==> config.mk <==
export PLATFORM = asap7
export DESIGN_NAME = hsync_timing_decoder_flat
export DESIGN_NICKNAME = d
export VERILOG_FILES = /design/src/rtl/video_timing_pkg.sv /design/src/rtl/hsync_timing_decoder_if.sv /design/src/rtl/sync_edge_detect.sv /design/src/rtl/hsync_timing_decoder.sv /design/src/flat_wrapper.sv
export SDC_FILE = /design/constraint.sdc
export NUM_CORES = 1
export LEC_CHECK = 0
export BUFFER_PORTS_ARGS = -buffer_cell BUFx2_ASAP7_75t_R
export CORE_UTILIZATION = 40
export CORNER = BC
export CTS_CLUSTER_SIZE = 40
export DETAILED_ROUTE_END_ITERATION = 10
export GPL_ROUTABILITY_DRIVEN = 0
export REMOVE_ABC_BUFFERS = 1
export SLEW_MARGIN = 10
export SYNTH_ARGS = -nofsm -noshare
export SYNTH_HDL_FRONTEND = slang
export SYNTH_SLANG_ARGS = --single-unit
==> constraint.sdc <==
# times in ps, capacitances in fF
create_clock -name clk -period 688 [get_ports clk]
set_input_delay 34.4 -clock clk [delete_from_list [all_inputs] [get_ports clk]]
set_output_delay 34.4 -clock clk [all_outputs]
set_load 1 [all_outputs]
==> src/rtl/video_timing_pkg.sv <==
// Shared 640x480 horizontal timing constants and the horizontal state type.
// The timing generator and the Hsync decoder both import this package.
package video_timing_pkg;

    // Nominal 640x480 horizontal timing, in pixel clocks
    localparam int HSYNC_CLKS        = 800;
    localparam int HSYNC_DISPLAY     = 640;
    localparam int HSYNC_PULSE       = 96;
    localparam int HSYNC_FRONT_PORCH = 16;
    localparam int HSYNC_BACK_PORCH  = 48;

    // Horizontal counter width; must hold the timeout count (816)
    localparam int HCNT_W = 10;
    typedef logic [HCNT_W-1:0] hcnt_t;

    // Counter values at which the line changes phase
    localparam hcnt_t H_PULSE_END  = hcnt_t'(HSYNC_PULSE);
    localparam hcnt_t H_DISP_START = hcnt_t'(HSYNC_PULSE + HSYNC_BACK_PORCH);
    localparam hcnt_t H_DISP_END   = hcnt_t'(HSYNC_PULSE + HSYNC_BACK_PORCH + HSYNC_DISPLAY);
    localparam hcnt_t H_LINE       = hcnt_t'(HSYNC_CLKS);
    localparam hcnt_t H_TIMEOUT    = hcnt_t'(HSYNC_CLKS + HSYNC_FRONT_PORCH);

    // Phase of the line currently being received
    typedef enum logic [2:0] {
        SEARCH,
        PULSE,
        BACK_PORCH,
        DISPLAY,
        FRONT_PORCH
    } hstate_t;

endpackage

==> src/rtl/hsync_timing_decoder_if.sv <==
// Bundle between the Hsync source pins and the decoder outputs.
// master: the video source / consumer side; slave: the decoder.
interface hsync_timing_decoder_if;
    import video_timing_pkg::*;

    logic  hsync;       // incoming Hsync, active low, asynchronous to clk
    logic  h_display;   // active pixel of a locked line
    hcnt_t h_pixel;     // pixel column, 0 outside display
    logic  line_start;  // one-cycle pulse per Hsync fall while locked
    logic  locked;      // lock status
    logic  err;         // one-cycle pulse per timing violation
    hcnt_t line_len;    // last measured fall-to-fall period

    modport master (
        output hsync,
        input  h_display, h_pixel, line_start, locked, err, line_len
    );

    modport slave (
        input  hsync,
        output h_display, h_pixel, line_start, locked, err, line_len
    );

endinterface

==> src/rtl/sync_edge_detect.sv <==
// Two-flop synchronizer for an asynchronous level plus a delay flop, giving
// single-cycle rise and fall pulses. Shared by the H and V sync decoders.
module sync_edge_detect (
    input  logic clk,
    input  logic rst_n,
    input  logic din,
    output logic rise,
    output logic fall
);

    logic s1;
    logic s2;
    logic s3;

    // Synchronize din and keep one extra sample for edge detection; the
    // chain resets to the idle-high level so reset never creates an edge
    always_ff @(posedge clk or negedge rst_n) begin
        if (!rst_n) begin
            s1 <= 1'b1;
            s2 <= 1'b1;
            s3 <= 1'b1;
        end else begin
            // NOTE: non-blocking assignments make this a true shift chain;
            // blocking ones would collapse the three flops into one.
            s1 <= din;
            s2 <= s1;
            s3 <= s2;
        end
    end

    assign fall = ~s2 &  s3;
    assign rise =  s2 & ~s3;

endmodule

==> src/rtl/hsync_timing_decoder.sv <==
// Receive-side horizontal timing recovery. Measures the incoming Hsync
// against nominal 640x480 timing, locks after LOCK_LINES good lines in a
// row, and regenerates display-enable and pixel column for capture logic.
module hsync_timing_decoder
    import video_timing_pkg::*;
#(
    parameter int LOCK_LINES = 4
) (
    input  logic                   clk,
    input  logic                   rst_n,
    hsync_timing_decoder_if.slave  bus
);

    localparam int GL_W = $clog2(LOCK_LINES + 1);
    typedef logic [GL_W-1:0] glines_t;
    localparam glines_t LOCK_MAX = glines_t'(LOCK_LINES);

    logic    hs_rise;
    logic    hs_fall;

    hstate_t state;
    hstate_t state_next;
    hcnt_t   cnt;
    hcnt_t   cnt_inc;
    hcnt_t   cnt_next;
    glines_t good_lines;
    glines_t good_next;
    logic    pulse_ok;
    logic    pulse_ok_next;
    hcnt_t   line_len;
    hcnt_t   line_len_next;
    logic    err_evt;
    logic    err_next;
    logic    start_evt;
    logic    start_next;
    logic    locked_now;

    sync_edge_detect u_sync (
        .clk   (clk),
        .rst_n (rst_n),
        .din   (bus.hsync),
        .rise  (hs_rise),
        .fall  (hs_fall)
    );

    // Line state, counter, good-line tally and per-cycle event flags
    always_ff @(posedge clk or negedge rst_n) begin
        if (!rst_n) begin
            state      <= SEARCH;
            cnt        <= '0;
            good_lines <= '0;
            pulse_ok   <= 1'b0;
            line_len   <= '0;
            err_evt    <= 1'b0;
            start_evt  <= 1'b0;
        end else begin
            state      <= state_next;
            cnt        <= cnt_next;
            good_lines <= good_next;
            pulse_ok   <= pulse_ok_next;
            line_len   <= line_len_next;
            err_evt    <= err_next;
            start_evt  <= start_next;
        end
    end

    // Next-state decode. All width/period checks compare against cnt+1, the
    // value the counter reaches at this edge, so an edge N clocks after the
    // line's fall reads as exactly N.
    always_comb begin
        // NOTE: every output of this block gets a default first, otherwise
        // any path that skips an assignment infers a latch.
        cnt_inc       = cnt + 1'b1;
        state_next    = state;
        cnt_next      = cnt_inc;
        good_next     = good_lines;
        pulse_ok_next = pulse_ok;
        line_len_next = line_len;
        err_next      = 1'b0;

        if (state == SEARCH) begin
            cnt_next = '0;
            if (hs_fall) begin
                state_next    = PULSE;
                pulse_ok_next = 1'b0;
            end
        end else if (hs_fall) begin
            // A fall always starts a new line, early, late or on time; it
            // also wins over a timeout landing in the same cycle
            state_next    = PULSE;
            cnt_next      = '0;
            pulse_ok_next = 1'b0;
            line_len_next = cnt_inc;
            if (cnt_inc != H_LINE) begin
                err_next  = 1'b1;
                good_next = '0;
            end else if (pulse_ok && (good_lines != LOCK_MAX)) begin
                good_next = good_lines + 1'b1;
            end
        end else if (cnt_inc == H_TIMEOUT) begin
            // Sync lost altogether: drop back to hunting, keep last length
            state_next = SEARCH;
            cnt_next   = '0;
            err_next   = 1'b1;
            good_next  = '0;
        end else begin
            case (state)
                PULSE: begin
                    if (hs_rise) begin
                        state_next = BACK_PORCH;
                        if (cnt_inc == H_PULSE_END) begin
                            pulse_ok_next = 1'b1;
                        end else begin
                            err_next  = 1'b1;
                            good_next = '0;
                        end
                    end
                end
                BACK_PORCH: begin
                    if (cnt_inc == H_DISP_START) state_next = DISPLAY;
                end
                DISPLAY: begin
                    if (cnt_inc == H_DISP_END) state_next = FRONT_PORCH;
                end
                default: begin
                    state_next = state;
                end
            endcase
        end

        // Line start is flagged with the lock status that results from this fall
        start_next = hs_fall && (good_next == LOCK_MAX);
    end

    assign locked_now = (good_lines == LOCK_MAX);

    // Registered outputs, one cycle behind the line state and counter
    always_ff @(posedge clk or negedge rst_n) begin
        if (!rst_n) begin
            bus.h_display  <= 1'b0;
            bus.h_pixel    <= '0;
            bus.line_start <= 1'b0;
            bus.locked     <= 1'b0;
            bus.err        <= 1'b0;
            bus.line_len   <= '0;
        end else begin
            bus.h_display  <= locked_now && (state == DISPLAY);
            bus.h_pixel    <= (state == DISPLAY) ? (cnt - H_DISP_START) : '0;
            bus.line_start <= start_evt;
            bus.locked     <= locked_now;
            bus.err        <= err_evt;
            bus.line_len   <= line_len;
        end
    end

endmodule

==> src/flat_wrapper.sv <==
// flat-port wrapper written by rule: the top's interface ports become plain ports
module hsync_timing_decoder_flat import video_timing_pkg::*;
#(
    parameter int LOCK_LINES = 4
)
  (clk, rst_n, bus_hsync, bus_h_display, bus_h_pixel, bus_line_start, bus_locked, bus_err, bus_line_len);
  hsync_timing_decoder_if bus_i ();
  input  logic clk;
  input  logic rst_n;
  input wire logic [$bits(bus_i.hsync)-1:0] bus_hsync;
  output wire logic [$bits(bus_i.h_display)-1:0] bus_h_display;
  output wire logic [$bits(bus_i.h_pixel)-1:0] bus_h_pixel;
  output wire logic [$bits(bus_i.line_start)-1:0] bus_line_start;
  output wire logic [$bits(bus_i.locked)-1:0] bus_locked;
  output wire logic [$bits(bus_i.err)-1:0] bus_err;
  output wire logic [$bits(bus_i.line_len)-1:0] bus_line_len;
  assign bus_i.hsync = bus_hsync;
  assign bus_h_display = bus_i.h_display;
  assign bus_h_pixel = bus_i.h_pixel;
  assign bus_line_start = bus_i.line_start;
  assign bus_locked = bus_i.locked;
  assign bus_err = bus_i.err;
  assign bus_line_len = bus_i.line_len;
  hsync_timing_decoder #(.LOCK_LINES(LOCK_LINES)) u_core (.clk(clk), .rst_n(rst_n), .bus(bus_i));
endmodule
; ---- After elaboration in Yosys (flattened, before gate mapping)
; Cells that the tools add are included.
[totals]
output_inout_bits = 24
elab_cells = 85
reg_bits = 56
input_bits = 3
[classes]
muxes = 34
bitwise_logic = 5
n_reduce_logical = 11
eq_ne = 16
addsub = 3
[op_table]
columns = cell, n
row1 = 2-to-1 mux 3 bit, 15
row2 = 2-to-1 mux 10 bit, 4
row3 = "== test 10 bit, second input constant", 2
row4 = 2-to-1 mux 1 bit, 14
row5 = "inequality test 4 x 1 -> 1 bit, second input constant", 3
row6 = "adder 10 x 1 -> 10 bit, second input constant", 1
row7 = "== test 10 x 7 -> 1 bit, second input constant", 1
row8 = "== test 10 x 8 -> 1 bit, second input constant", 1
row9 = "inequality test 10 bit, second input constant", 1
row10 = AND reduction 5 bit, 2
row11 = "subtractor 10 x 8 -> 10 bit, second input constant", 1
row12 = case mux 3 bit (3 select lines), 1
row13 = "== test 3 x 2 -> 1 bit, second input constant", 2
row14 = "== test 3 bit, second input constant", 2
row15 = nonzero test 2 bit, 3
row16 = nonzero test 5 bit, 1
row17 = "inequality test 2 x 1 -> 1 bit, second input constant", 2
row18 = "adder 3 x 1 -> 3 bit, second input constant", 1
row19 = "== test 3 x 1 -> 1 bit, second input constant", 1
row20 = logical AND 1 bit, 3
row21 = logical NOT 3 bit, 1
row22 = "inequality test 3 bit, second input constant", 1
row23 = NOT 1 bit, 3
row24 = bitwise AND 1 bit, 2
row25 = AND reduction 2 bit, 1

; ---- Depth between registers and ports, before layout
; Gate-level depths: netlist (run 1).
[depth]
word_depth = 10
ltp_mapped = 8
ltp_nobuf = 6

; ---- Modules after synthesis
; From an unflattened synthesis (run 1), not the netlist that was laid out.
[unflattened]
cells_unflattened = 258
hier_area_um2 = 38.083
[modules_own_cells]
columns = mod, area_each_um2, n_inst, cells_each, seq_area_each_um2
row1 = hsync_timing_decoder, 36.537, 1, 250, 20.091
row2 = sync_edge_detect, 1.545, 1, 8, 1.137

; ---- Least setup slack after synthesis (run 1)
; Ideal clock, no wire load.
[synth_path]
path_type = register to register
start = register u_core.cnt[1]
end = register u_core.start_evt
t_arrival_ps = 211.6
stages_incl_launch_ff = 8
period_less_slack_ps = 226.2
path_buffers = 1
setup_slack_ps = 461.8
required_time_ps = 673.3
setup_time_ps = 14.7
cell_sequence = DFFASRHQNx1 OR4x1 OA211x2 OAI21x1 BUFx2 AO211x2 OA211x2 OA21x2
[synth_between]
elab_chain_len = 10
word_cells_on_any_way = 13
classes_between = add/sub (1) / eq/ne (4) / mux (7) / reduce/logical (1)
[synth_rtl]
columns = item, line
row1 = "start, declared", hsync_timing_decoder.sv:23  ; hcnt_t cnt;
row2 = "start signal, assigned", hsync_timing_decoder.sv:58  ; cnt <= cnt_next;
row3 = adder 10 x 1 -> 10 bit *, hsync_timing_decoder.sv:73  ; cnt_inc = cnt + 1'b1;
row4 = == test 10 x 7 -> 1 bit, hsync_timing_decoder.sv:111  ; if (cnt_inc == H_PULSE_END) begin
row5 = 2-to-1 mux 3 bit, hsync_timing_decoder.sv:111
row6 = 2-to-1 mux 3 bit, hsync_timing_decoder.sv:109  ; if (hs_rise) begin
row7 = 2-to-1 mux 3 bit, hsync_timing_decoder.sv:107  ; case (state)
row8 = 2-to-1 mux 3 bit, hsync_timing_decoder.sv:100  ; end else if (cnt_inc == H_TIMEOUT) begin
row9 = 2-to-1 mux 3 bit *, hsync_timing_decoder.sv:87  ; end else if (hs_fall) begin
row10 = 2-to-1 mux 3 bit *, hsync_timing_decoder.sv:81  ; if (state == SEARCH) begin
row11 = == test 3 bit *, hsync_timing_decoder.sv:132  ; start_next = hs_fall && (good_next == LOCK_MAX);
row12 = logical AND 1 bit *, hsync_timing_decoder.sv:132
row13 = net u_core.start_next, hsync_timing_decoder.sv:35  ; logic start_next;
row14 = "end signal, assigned", hsync_timing_decoder.sv:63  ; start_evt <= start_next;
row15 = "end, declared", hsync_timing_decoder.sv:34  ; logic start_evt;
; The timed path passes the listed nets; every way through them passes the cells marked *.
; A chain may end at the register's enable or synchronous reset.

; ---- Worst setup path in the final report (run 1)
[layout_path]
start = register u_core.cnt[0]
end = register u_core.state[1]
[layout_between]
elab_chain_len = 5
word_cells_on_any_way = 12
classes_between = add/sub (1) / eq/ne (6) / mux (3) / reduce/logical (2)
[layout_rtl]
columns = item, line
row1 = adder 10 x 1 -> 10 bit *, hsync_timing_decoder.sv:73
row2 = "parallel branches: the longest is 4 deep, another holds == test 10 bit", --
row3 = "end signal, assigned", hsync_timing_decoder.sv:57  ; state <= state_next;
row4 = "end, declared", hsync_timing_decoder.sv:21  ; hstate_t state;
; Every way passes the cells marked *.

==> out/metrics.csv, run 1 <==
metric;value;unit
total_leakage_power;19.7;nW
ant_nets;0;
layout.nets;346;
post-dp-hpwl;442;µm
wire_per_inst;1.50;µm
core;96.1;µm²
initial_core_util;0.412;
clk_pin_slew;34;ps
worstHoldEndpoint;u_core.u_sync.s1;
hold_violations;0;
setup_viol;0;
drive_above_1_share;0.250;
synth_xor_xnor_area_share;0.0365;
slowest_delay;66;ps
syn_area_per_cell;0.148;µm²
arrival;310;ps
place_ws;413;ps
min_period;280;ps
diodes;0;
grt.total_usage;0.0573;
cts.path.max_buffers;2;
status;finished, final reports clean;
area_delta_synth_final;15.3;%
critPathRequiredTime;717;ps
syn_inst;267;
hp-start;bus_hsync;
htreeDepth;2;
crit_buf_inv;0;
grt_start_max_net_pins;57;
drc_errors;0;
cts_hold_buf;2;
yosys.area.top_type;DFFASRHQNx1;
min_period_over_period;0.408;
synth_flop_cell;DFFASRHQNx1;
vias;2452;
numCtsBuffers;5;
post-cts-setup-buffers;0;
ir_worst_vdd;0.00134;V
max_freq;3570;MHz
cts_tree;built;
synth-compound-area-share;0.116;
grt-ovfl-total;0;
hold_path_class;in -> reg;
reg2reg_depth;6;
viasPerCell;5.89;
drt-total-wl;626;µm
synth_seq_cells;56;
ys_seq_area_frac;0.536;
cts_root_buf;BUFx2;
crit_path_top_delay_cell;DFFASRHQNx1;
synth_area_leaders;DFFASRHQNx1, INVx1, AND2x2;
clock_sinks;56;
core.rowCount;36;
finalMaxSlewViolations;0;
grt_pass1_wl;1050;µm
crit_chain;OR4x1, OA211x2, OAI21x1, AND4x2, OR3x1, AO32x1;
total_power;0.000300;W
synth_cell_type_count;33;
cp_max_fo;12;
regToRegEndpoint;u_core.state[1];
powerDensity;6590;nW/µm²
cts_resized;0;
synth_area;39.6;µm²
tightest_slew;188;ps
reg2reg_setup_slack;408;ps
hold_ws;10.2;ps
clk_latency;43;ps
drt_iter0_drc;56;
fin_tns_setup;0;ps
synth.top_cell.area_share;0.536;
die_h;11.9;µm
min_delay_path_depth;3;
port_buffers;26;
skew;5.45;ps
criticalPathCategory;reg -> reg;
async_flop_share;1.00;
maxSlewHeadroom;0.414;
dr.pass1.iters;4;
setup_ws;408;ps
yosysWarnings;1;
ios;27;
synth_comb_area_leader;simple AND/OR/NAND/NOR gates;
critPathLaunchType;register;
grt_pass1_vias;2213;
rsz0062_at_grt;no;
yosys.area_share.adder;0;
nFillCells;537;
r2r_start;u_core.cnt[0];
die_x;11.9;µm
critPathTopFamily;simple AND/OR/NAND/NOR gates;
cap_violations;0;
dieArea;143;µm²
crit_path_end_kind;register;
synthSimpleGateAreaFrac;0.222;
-- tightest hold or removal path: stages --
cell	delay (ps)
BUFx2	10
BUFx2	12
BUFx2	12
-- per-layer routing --
metal  wire, µm  part of all wire  vias up  GRT usage
M3          307              0.49       93      0.115
M1            -                 -      948          -
M5           22             0.035        0     0.0188
M7            0                 0        -          0
M6            0                 0        0          0
M2          255              0.41     1390      0.131
M4           41             0.065       21     0.0170
-- registers in the layout, summed over array words and instances, names as in the netlist, 3 cells and up --
signal and cells:
u_core.bus.h_pixel 10, u_core.cnt 10, u_core.good_lines 3, u_core.bus.line_len 10
u_core.state 3, u_core.line_len 10
-- per-stage QoR --
step	util	cell area [µm²]	cells
floorplan	-	40.8	308
global placement	0.466	44.8	406
detailed placement	0.466	44.8	406
CTS	0.475	45.6	416
global route	0.475	45.6	416
finish	0.475	45.6	416
-- where the power goes --
group	internal (W)	switching (W)	leakage, nW
Clock	0.0000202	0.0000355	0.457
Combinational	0.0000517	0.0000540	13.3
Sequential	0.000119	0.0000198	5.89
Total	0.000191	0.000109	19.7
-- kinds of logic after synthesis --
| logic type | Yosys count |
|---|---|
| buffers and inverters | 67 |
| AOI/OAI and AO/OA | 41 |
| xor gates and xnor gates | 9 |
| DFF | 56 |
| and+or+nand+nor | 93 |
| other | 1 |
-- cell usage after synthesis, drive strengths merged, types with 2 or more instances --
cell	n
OR5	3
BUF	14
AND5	2
NOR2	9
AOI211	2
NAND2	9
OA21	8
AO21	15
OR3	13
INV	53
AO32	2
OR2	2
AND2	26
XOR2	2
OR4	5
AND3	16
OAI21	6
DFFASRHQN	56
NOR3	4
XNOR2	7
OA211	2
AND4	3
-- worst max-delay path by stage --
stage                  startpoint               end  slack [ps]  cells past startpoint
detailed placement  u_core.cnt[0]  u_core.start_evt         413                      6
floorplan           u_core.cnt[0]  u_core.start_evt         432                      6
global placement    u_core.cnt[0]  u_core.start_evt         418                      6
CTS                 u_core.cnt[0]   u_core.state[1]         408                      6
finish              u_core.cnt[0]   u_core.state[1]         408                      6
global route        u_core.cnt[0]   u_core.state[1]         400                      6
-- layout by cell type (no fill, tap or decap), drive strengths merged, types with 9 or more instances in the layout --
| cell | count |
|---|---|
| AO21 | 15 |
| BUF | 36 |
| OR3 | 13 |
| DFFASRHQN | 56 |
| AND3 | 16 |
| NAND2 | 9 |
| INV | 53 |
| TIEHI | 56 |
| NOR2 | 9 |
| AND2 | 26 |
-- layout make-up --
class	instances	area, µm²	area share
flip-flops and latches	56	21.2	0.465
multi-input cells	143	14.8	0.324
tie cells	56	2.45	0.0537
inverters	53	2.32	0.0508
well taps	72	2.10	0.0460
repair buffers	28	2.04	0.0447
clock buffers	8	0.685	0.0150
(Power assumes the default switching activity.)
==> run 2: changes to the inputs <==
- clock period: 688 -> 260 ps (I/O delays scaled with it)
==> run 2 against run 1 <==
  * Clock skew shrank 0.19 ps
  * Clock-buffer cell count is the same
  * Sequential share of layout area shrank 1.3 points
  * Maximum frequency grew 20%
  * Register-to-register slack lost 380 ps
  * Clock power grew to 2.7 times the previous value
  * Core utilization grew 1.3 points
  * Non-clock buffer count grew 15
  * Final area grew 2.8%
  * Sequential power grew to 2.6 times the previous value
  * Critical path type unchanged
==> out/metrics.csv, run 2 (same netlist as run 1, synthesis figures left out) <==
metric;value;unit
status;finished, final reports clean;
grt-ovfl-total;0;
core;96.1;µm²
post-dp-hpwl;489;µm
comb_power_share;0.382;
total_leakage_power;21.3;nW
clk_pin_slew;36;ps
tightest_slew;156;ps
hold_violations;0;
wire_per_inst;1.53;µm
cts_tree;built;
min_period;235;ps
die_x;11.9;µm
grt_pass1_wl;1080;µm
p_sw;0.000298;W
seq_power_share;0.436;
r2r_start;u_core.cnt[3];
viasPerCell;5.82;
initial_core_util;0.412;
multiInputGateArea;14.8;µm²
final_util;0.488;
cts_root_buf;BUFx2;
max_freq;4260;MHz
maxSlewHeadroom;0.513;
critPathLaunchType;register;
crit_path_top_delay_cell;DFFASRHQNx1;
clock_sinks;56;
cts_hold_buf;5;
regToRegEndpoint;u_core.state[1];
ant_nets;0;
slowest_delay;53;ps
switching_share;0.364;
post-cts-setup-buffers;0;
clkPwrFrac;0.183;
p_int;0.000521;W
htreeDepth;2;
arrival;264;ps
fin_tns_setup;0;ps
port_buffers;26;
setup_viol;0;
crit_chain;OR4x1, OA211x2, OAI21x1, AND4x2, OR3x1, AO32x1;
drc_errors;0;
rsz0062_at_grt;no;
reg2reg_depth;6;
grt_start_max_net_pins;47;
regArea;21.2;µm²
die_h;11.9;µm
crit_path_end_kind;register;
min_period_over_period;0.902;
drive_above_1_share;0.281;
ios;27;
dr.pass1.iters;2;
reg2reg_setup_slack;25;ps
layout.nets;361;
area_delta_synth_final;18.5;%
cap_violations;0;
criticalPathCategory;reg -> reg;
drt_iter0_drc;55;
dieArea;143;µm²
vias;2509;
diodes;0;
skew;5.27;ps
ir_worst_vdd;0.00473;V
drt-total-wl;661;µm
cts_resized;0;
grt.total_usage;0.0594;
clk_latency;44;ps
grt_pass1_vias;2369;
hold_path_class;in -> async;
cp_max_fo;8;
nFillCells;527;
powerDensity;17500;nW/µm²
cts.path.max_buffers;2;
finalMaxSlewViolations;0;
final_cell_mix;DFFASRHQNx1, TIEHIx1, INVx1, BUFx2, AND2x2;
numCtsBuffers;5;
core.rowCount;36;
critPathRequiredTime;289;ps
run 2: worst max-delay path by stage:
stage / from / endpoint / cells past startpoint / slack [ps]
after global routing: u_core.cnt[3] / u_core.state[1] / 6 / 21
after global placement: u_core.cnt[3] / u_core.state[1] / 6 / 36
after floorplan: u_core.cnt[0] / u_core.start_evt / 6 / 4
after CTS: u_core.cnt[3] / u_core.state[1] / 6 / 28
final: u_core.cnt[3] / u_core.state[1] / 6 / 25
after detailed placement: u_core.cnt[3] / u_core.state[1] / 6 / 34
run 2: area by class of cell:
type / instances / area share
Clock buffer: 8 / 0.0146
Inverter: 53 / 0.0494
Multi-Input combinational cell: 143 / 0.316
Sequential cell: 56 / 0.453
Tap cell: 72 / 0.0448
Tie cell: 56 / 0.0522
Timing Repair Buffer: 43 / 0.0706
run 2: per-stage QoR:
step           std cells  total power [W]  cell area, µm²  worst slack [ps]  hold WS (ps)
3_5_place_dp         418         0.000677            45.8              34.2          14.1
4_1_cts              431         0.000826            46.9              28.1          6.89
6_report             431         0.000819            46.9              25.4          4.27
2_1_floorplan        308         0.000589            40.8              4.38         -12.8
3_3_place_gp         418         0.000675            45.8              35.9          14.0
5_1_grt              431         0.000852            46.9              21.5          7.10
run 2: worst max-delay path: cells and delay by family, from the launching register on:
| kind | cells | cell delay [ps] |
|---|---|---|
| AO/OA/AOI/OAI | 3 | 73 |
| flip-flops | 1 | 53 |
| AND/OR/NAND/NOR | 3 | 93 |
run 2: power groups by stage:
stage | registers, W | logic (W) | clock network [W]
2_1_floorplan | 0.000371 | 0.000218 | 0
3_3_place_gp | 0.000364 | 0.000311 | 0
3_5_place_dp | 0.000365 | 0.000313 | 0
4_1_cts | 0.000357 | 0.000315 | 0.000154
5_1_grt | 0.000360 | 0.000329 | 0.000162
6_report | 0.000357 | 0.000313 | 0.000150
run 2: per-layer routing:
metal	routed length, µm	track usage	part of all wire	up-vias
M7	0	0	0	-
M6	0	0	0	0
M5	20	0.0185	0.030	0
M4	43	0.0161	0.065	22
M3	337	0.122	0.51	95
M2	261	0.134	0.39	1414
M1	-	-	-	978
==> run 3: changes to the inputs <==
- SYNTH_HIERARCHICAL: unset -> 1
- SYNTH_MINIMUM_KEEP_SIZE: unset -> 0
==> run 3 against run 2 <==
  * Critical path depth grew 1
  * Highest routed layer unchanged
  * Worst hold slack lost 1.0 ps
  * Sequential share of layout area grew 0.66 points
  * Critical path type unchanged
  * Setup slack lost 17 ps
  * Final area shrank 1.4%
  * Core utilization grew 1.5 points
  * Largest cell class unchanged
==> out/metrics.csv, run 3 <==
metric;value;unit
grt_pass1_wl;1010;µm
criticalPathCategory;reg -> reg;
yosys.area.top_type;DFFASRHQNx1;
synth_seq_cells;56;
grt-ovfl-total;0;
syn_inst;258;
initial_core_util;0.415;
grt_start_max_net_pins;25;
crit_path_top_delay_cell;DFFASRHQNx1;
synth_common_cells;DFFASRHQNx1, INVx1, AND2x2, AO21x1, NOR2x1;
cts.path.max_buffers;2;
status;finished, final reports clean;
drt_iter0_drc;88;
slowest_delay;55;ps
viasPerCell;5.56;
min_period;251;ps
synth_flop_cell;DFFASRHQNx1;
fin_tns_setup;0;ps
post-place-cells;411;
drt-total-wl;594;µm
dieArea;138;µm²
drive_above_1_share;0.297;
rsz0062_at_grt;no;
maxSlewHeadroom;0.756;
min_period_over_period;0.966;
postLayoutCellArea;46.2;µm²
htreeDepth;2;
finalMaxSlewViolations;0;
die_h;11.8;µm
clk_pin_slew;38;ps
critPathLaunchType;register;
core;91.9;µm²
post-dp-hpwl;440;µm
hold_ws;3.24;ps
cts_tree;built;
r2r_start;u_core/cnt[3];
powerDensity;17600;nW/µm²
max_freq;3980;MHz
crit_path_end_kind;register;
grt.total_usage;0.0567;
clock_sinks;56;
synth.top_cell.area_share;0.557;
cts_root_buf;BUFx2;
crit_start;u_core/cnt[3];
total_leakage_power;21.4;nW
layout.nets;359;
die_x;11.8;µm
tightest_slew;78.0;ps
hold_violations;0;
cpMostUsedCell;AO21x2;
yosysWarnings;34;
synth_cell_type_count;28;
crit_chain;OR4x1, OR5x1, AO21x2, AND2x4, AO21x2, AOI21x1, AND4x2;
synth_area_leaders;DFFASRHQNx1, INVx1, AND2x2;
grt_pass1_vias;2231;
ant_nets;0;
core.rowCount;35;
critPathRequiredTime;290;ps
numCtsBuffers;5;
ir_worst_vdd;0.00499;V
async_flop_share;1.00;
clk_latency;45;ps
port_buffers;26;
ios;27;
syn_area_per_cell;0.148;µm²
wire_per_inst;1.39;µm
crit_buf_inv;0;
drc_errors;0;
critPathTopFamily;simple AND/OR/NAND/NOR gates;
cp_max_fo;7;
vias;2374;
diodes;0;
hold_path_class;in -> async;
yosysMostFrequentCell;DFFASRHQNx1;
cts_resized;0;
synth_area;38.1;µm²
dpl_cell_area;44.6;µm²
skew;5.14;ps
area_delta_synth_final;21.4;%
setup_viol;0;
finalNonFillerCells;427;
final_cell_mix;DFFASRHQNx1, TIEHIx1, INVx1, BUFx2, AND2x2;
arrival;282;ps
ys_seq_area_frac;0.557;
cap_violations;0;
dr.pass1.iters;2;
[run 3: cell types whose count changed in the layout (fill, tap and decap cells not counted), sizes merged, moves of 4 or more]
cell / before / now
AND3: 16 / 10
AOI21: 1 / 7
INV: 53 / 57
NOR2: 9 / 13
[run 3: cells by family after synthesis]
family / Yosys count / synth area share
buf+inv: 67 / 0.0911
compound gates: 38 / 0.101
simple gates: 86 / 0.210
flops: 56 / 0.557
other cells: 2 / 0.00230
xor+xnor: 9 / 0.0379
[run 3: final timing paths]
kind                                           to  slack (ps)  cells past startpoint
min                          u_core/good_lines[0]           3                      4
max                              u_core/start_evt           9                      7
min in group clk                 u_core/u_sync/s1          12                      5
max reg2reg                      u_core/start_evt           9                      7
max in group asynchronous         u_core/pulse_ok         193                      5
min reg2reg                u_core/bus.line_len[4]          27                      1
[run 3: repair_timing]
item,4_1_cts,5_1_grt
hold buffers,8,0
endpoints found under the hold margin,32,0
setup buffers,0,0
[run 3: per-layer routing]
layer	wire, µm	part of all wire	track usage
M2	246	0.41	0.131
M3	278	0.47	0.111
M4	51	0.086	0.0167
M5	17	0.029	0.0200
M6	0	0	0
M7	0	0	0
[run 3: worst reg2reg max path, stage delays in order, from the launching register on]
cell         delay, ps
DFFASRHQNx1         55
OR4x1               42
OR5x1               37
AO21x2              26
AND2x4              19
AO21x2              22
AOI21x1             11
AND4x2              25
[run 3: per-stage QoR]
step	total power, W	setup WS [ps]	utilization
detailed placement	0.000650	17.0	0.486
floorplan	0.000560	3.17	-
finish	0.000812	8.76	0.503
global route	0.000845	3.47	0.503
global placement	0.000650	20.5	0.486
CTS	0.000817	8.23	0.503
[run 3: report_power, final]
group	total [W]	switching [W]	internal (W)	leakage, nW
Sequential	0.000343	0.0000313	0.000312	5.89
Clock	0.000169	0.000108	0.0000602	0.605
Combinational	0.000301	0.000159	0.000141	14.9
[run 3: layout make-up]
type / count / area (µm²)
well taps: 70 / 2.04
inverters: 56 / 2.49
clock buffers: 6 / 0.598
tie cells: 56 / 2.45
fillers: 491 / 45.6
clock inverters: 2 / 0.408
multi-input cells: 133 / 13.3
repair buffers: 48 / 3.70
flip-flops and latches: 56 / 21.2
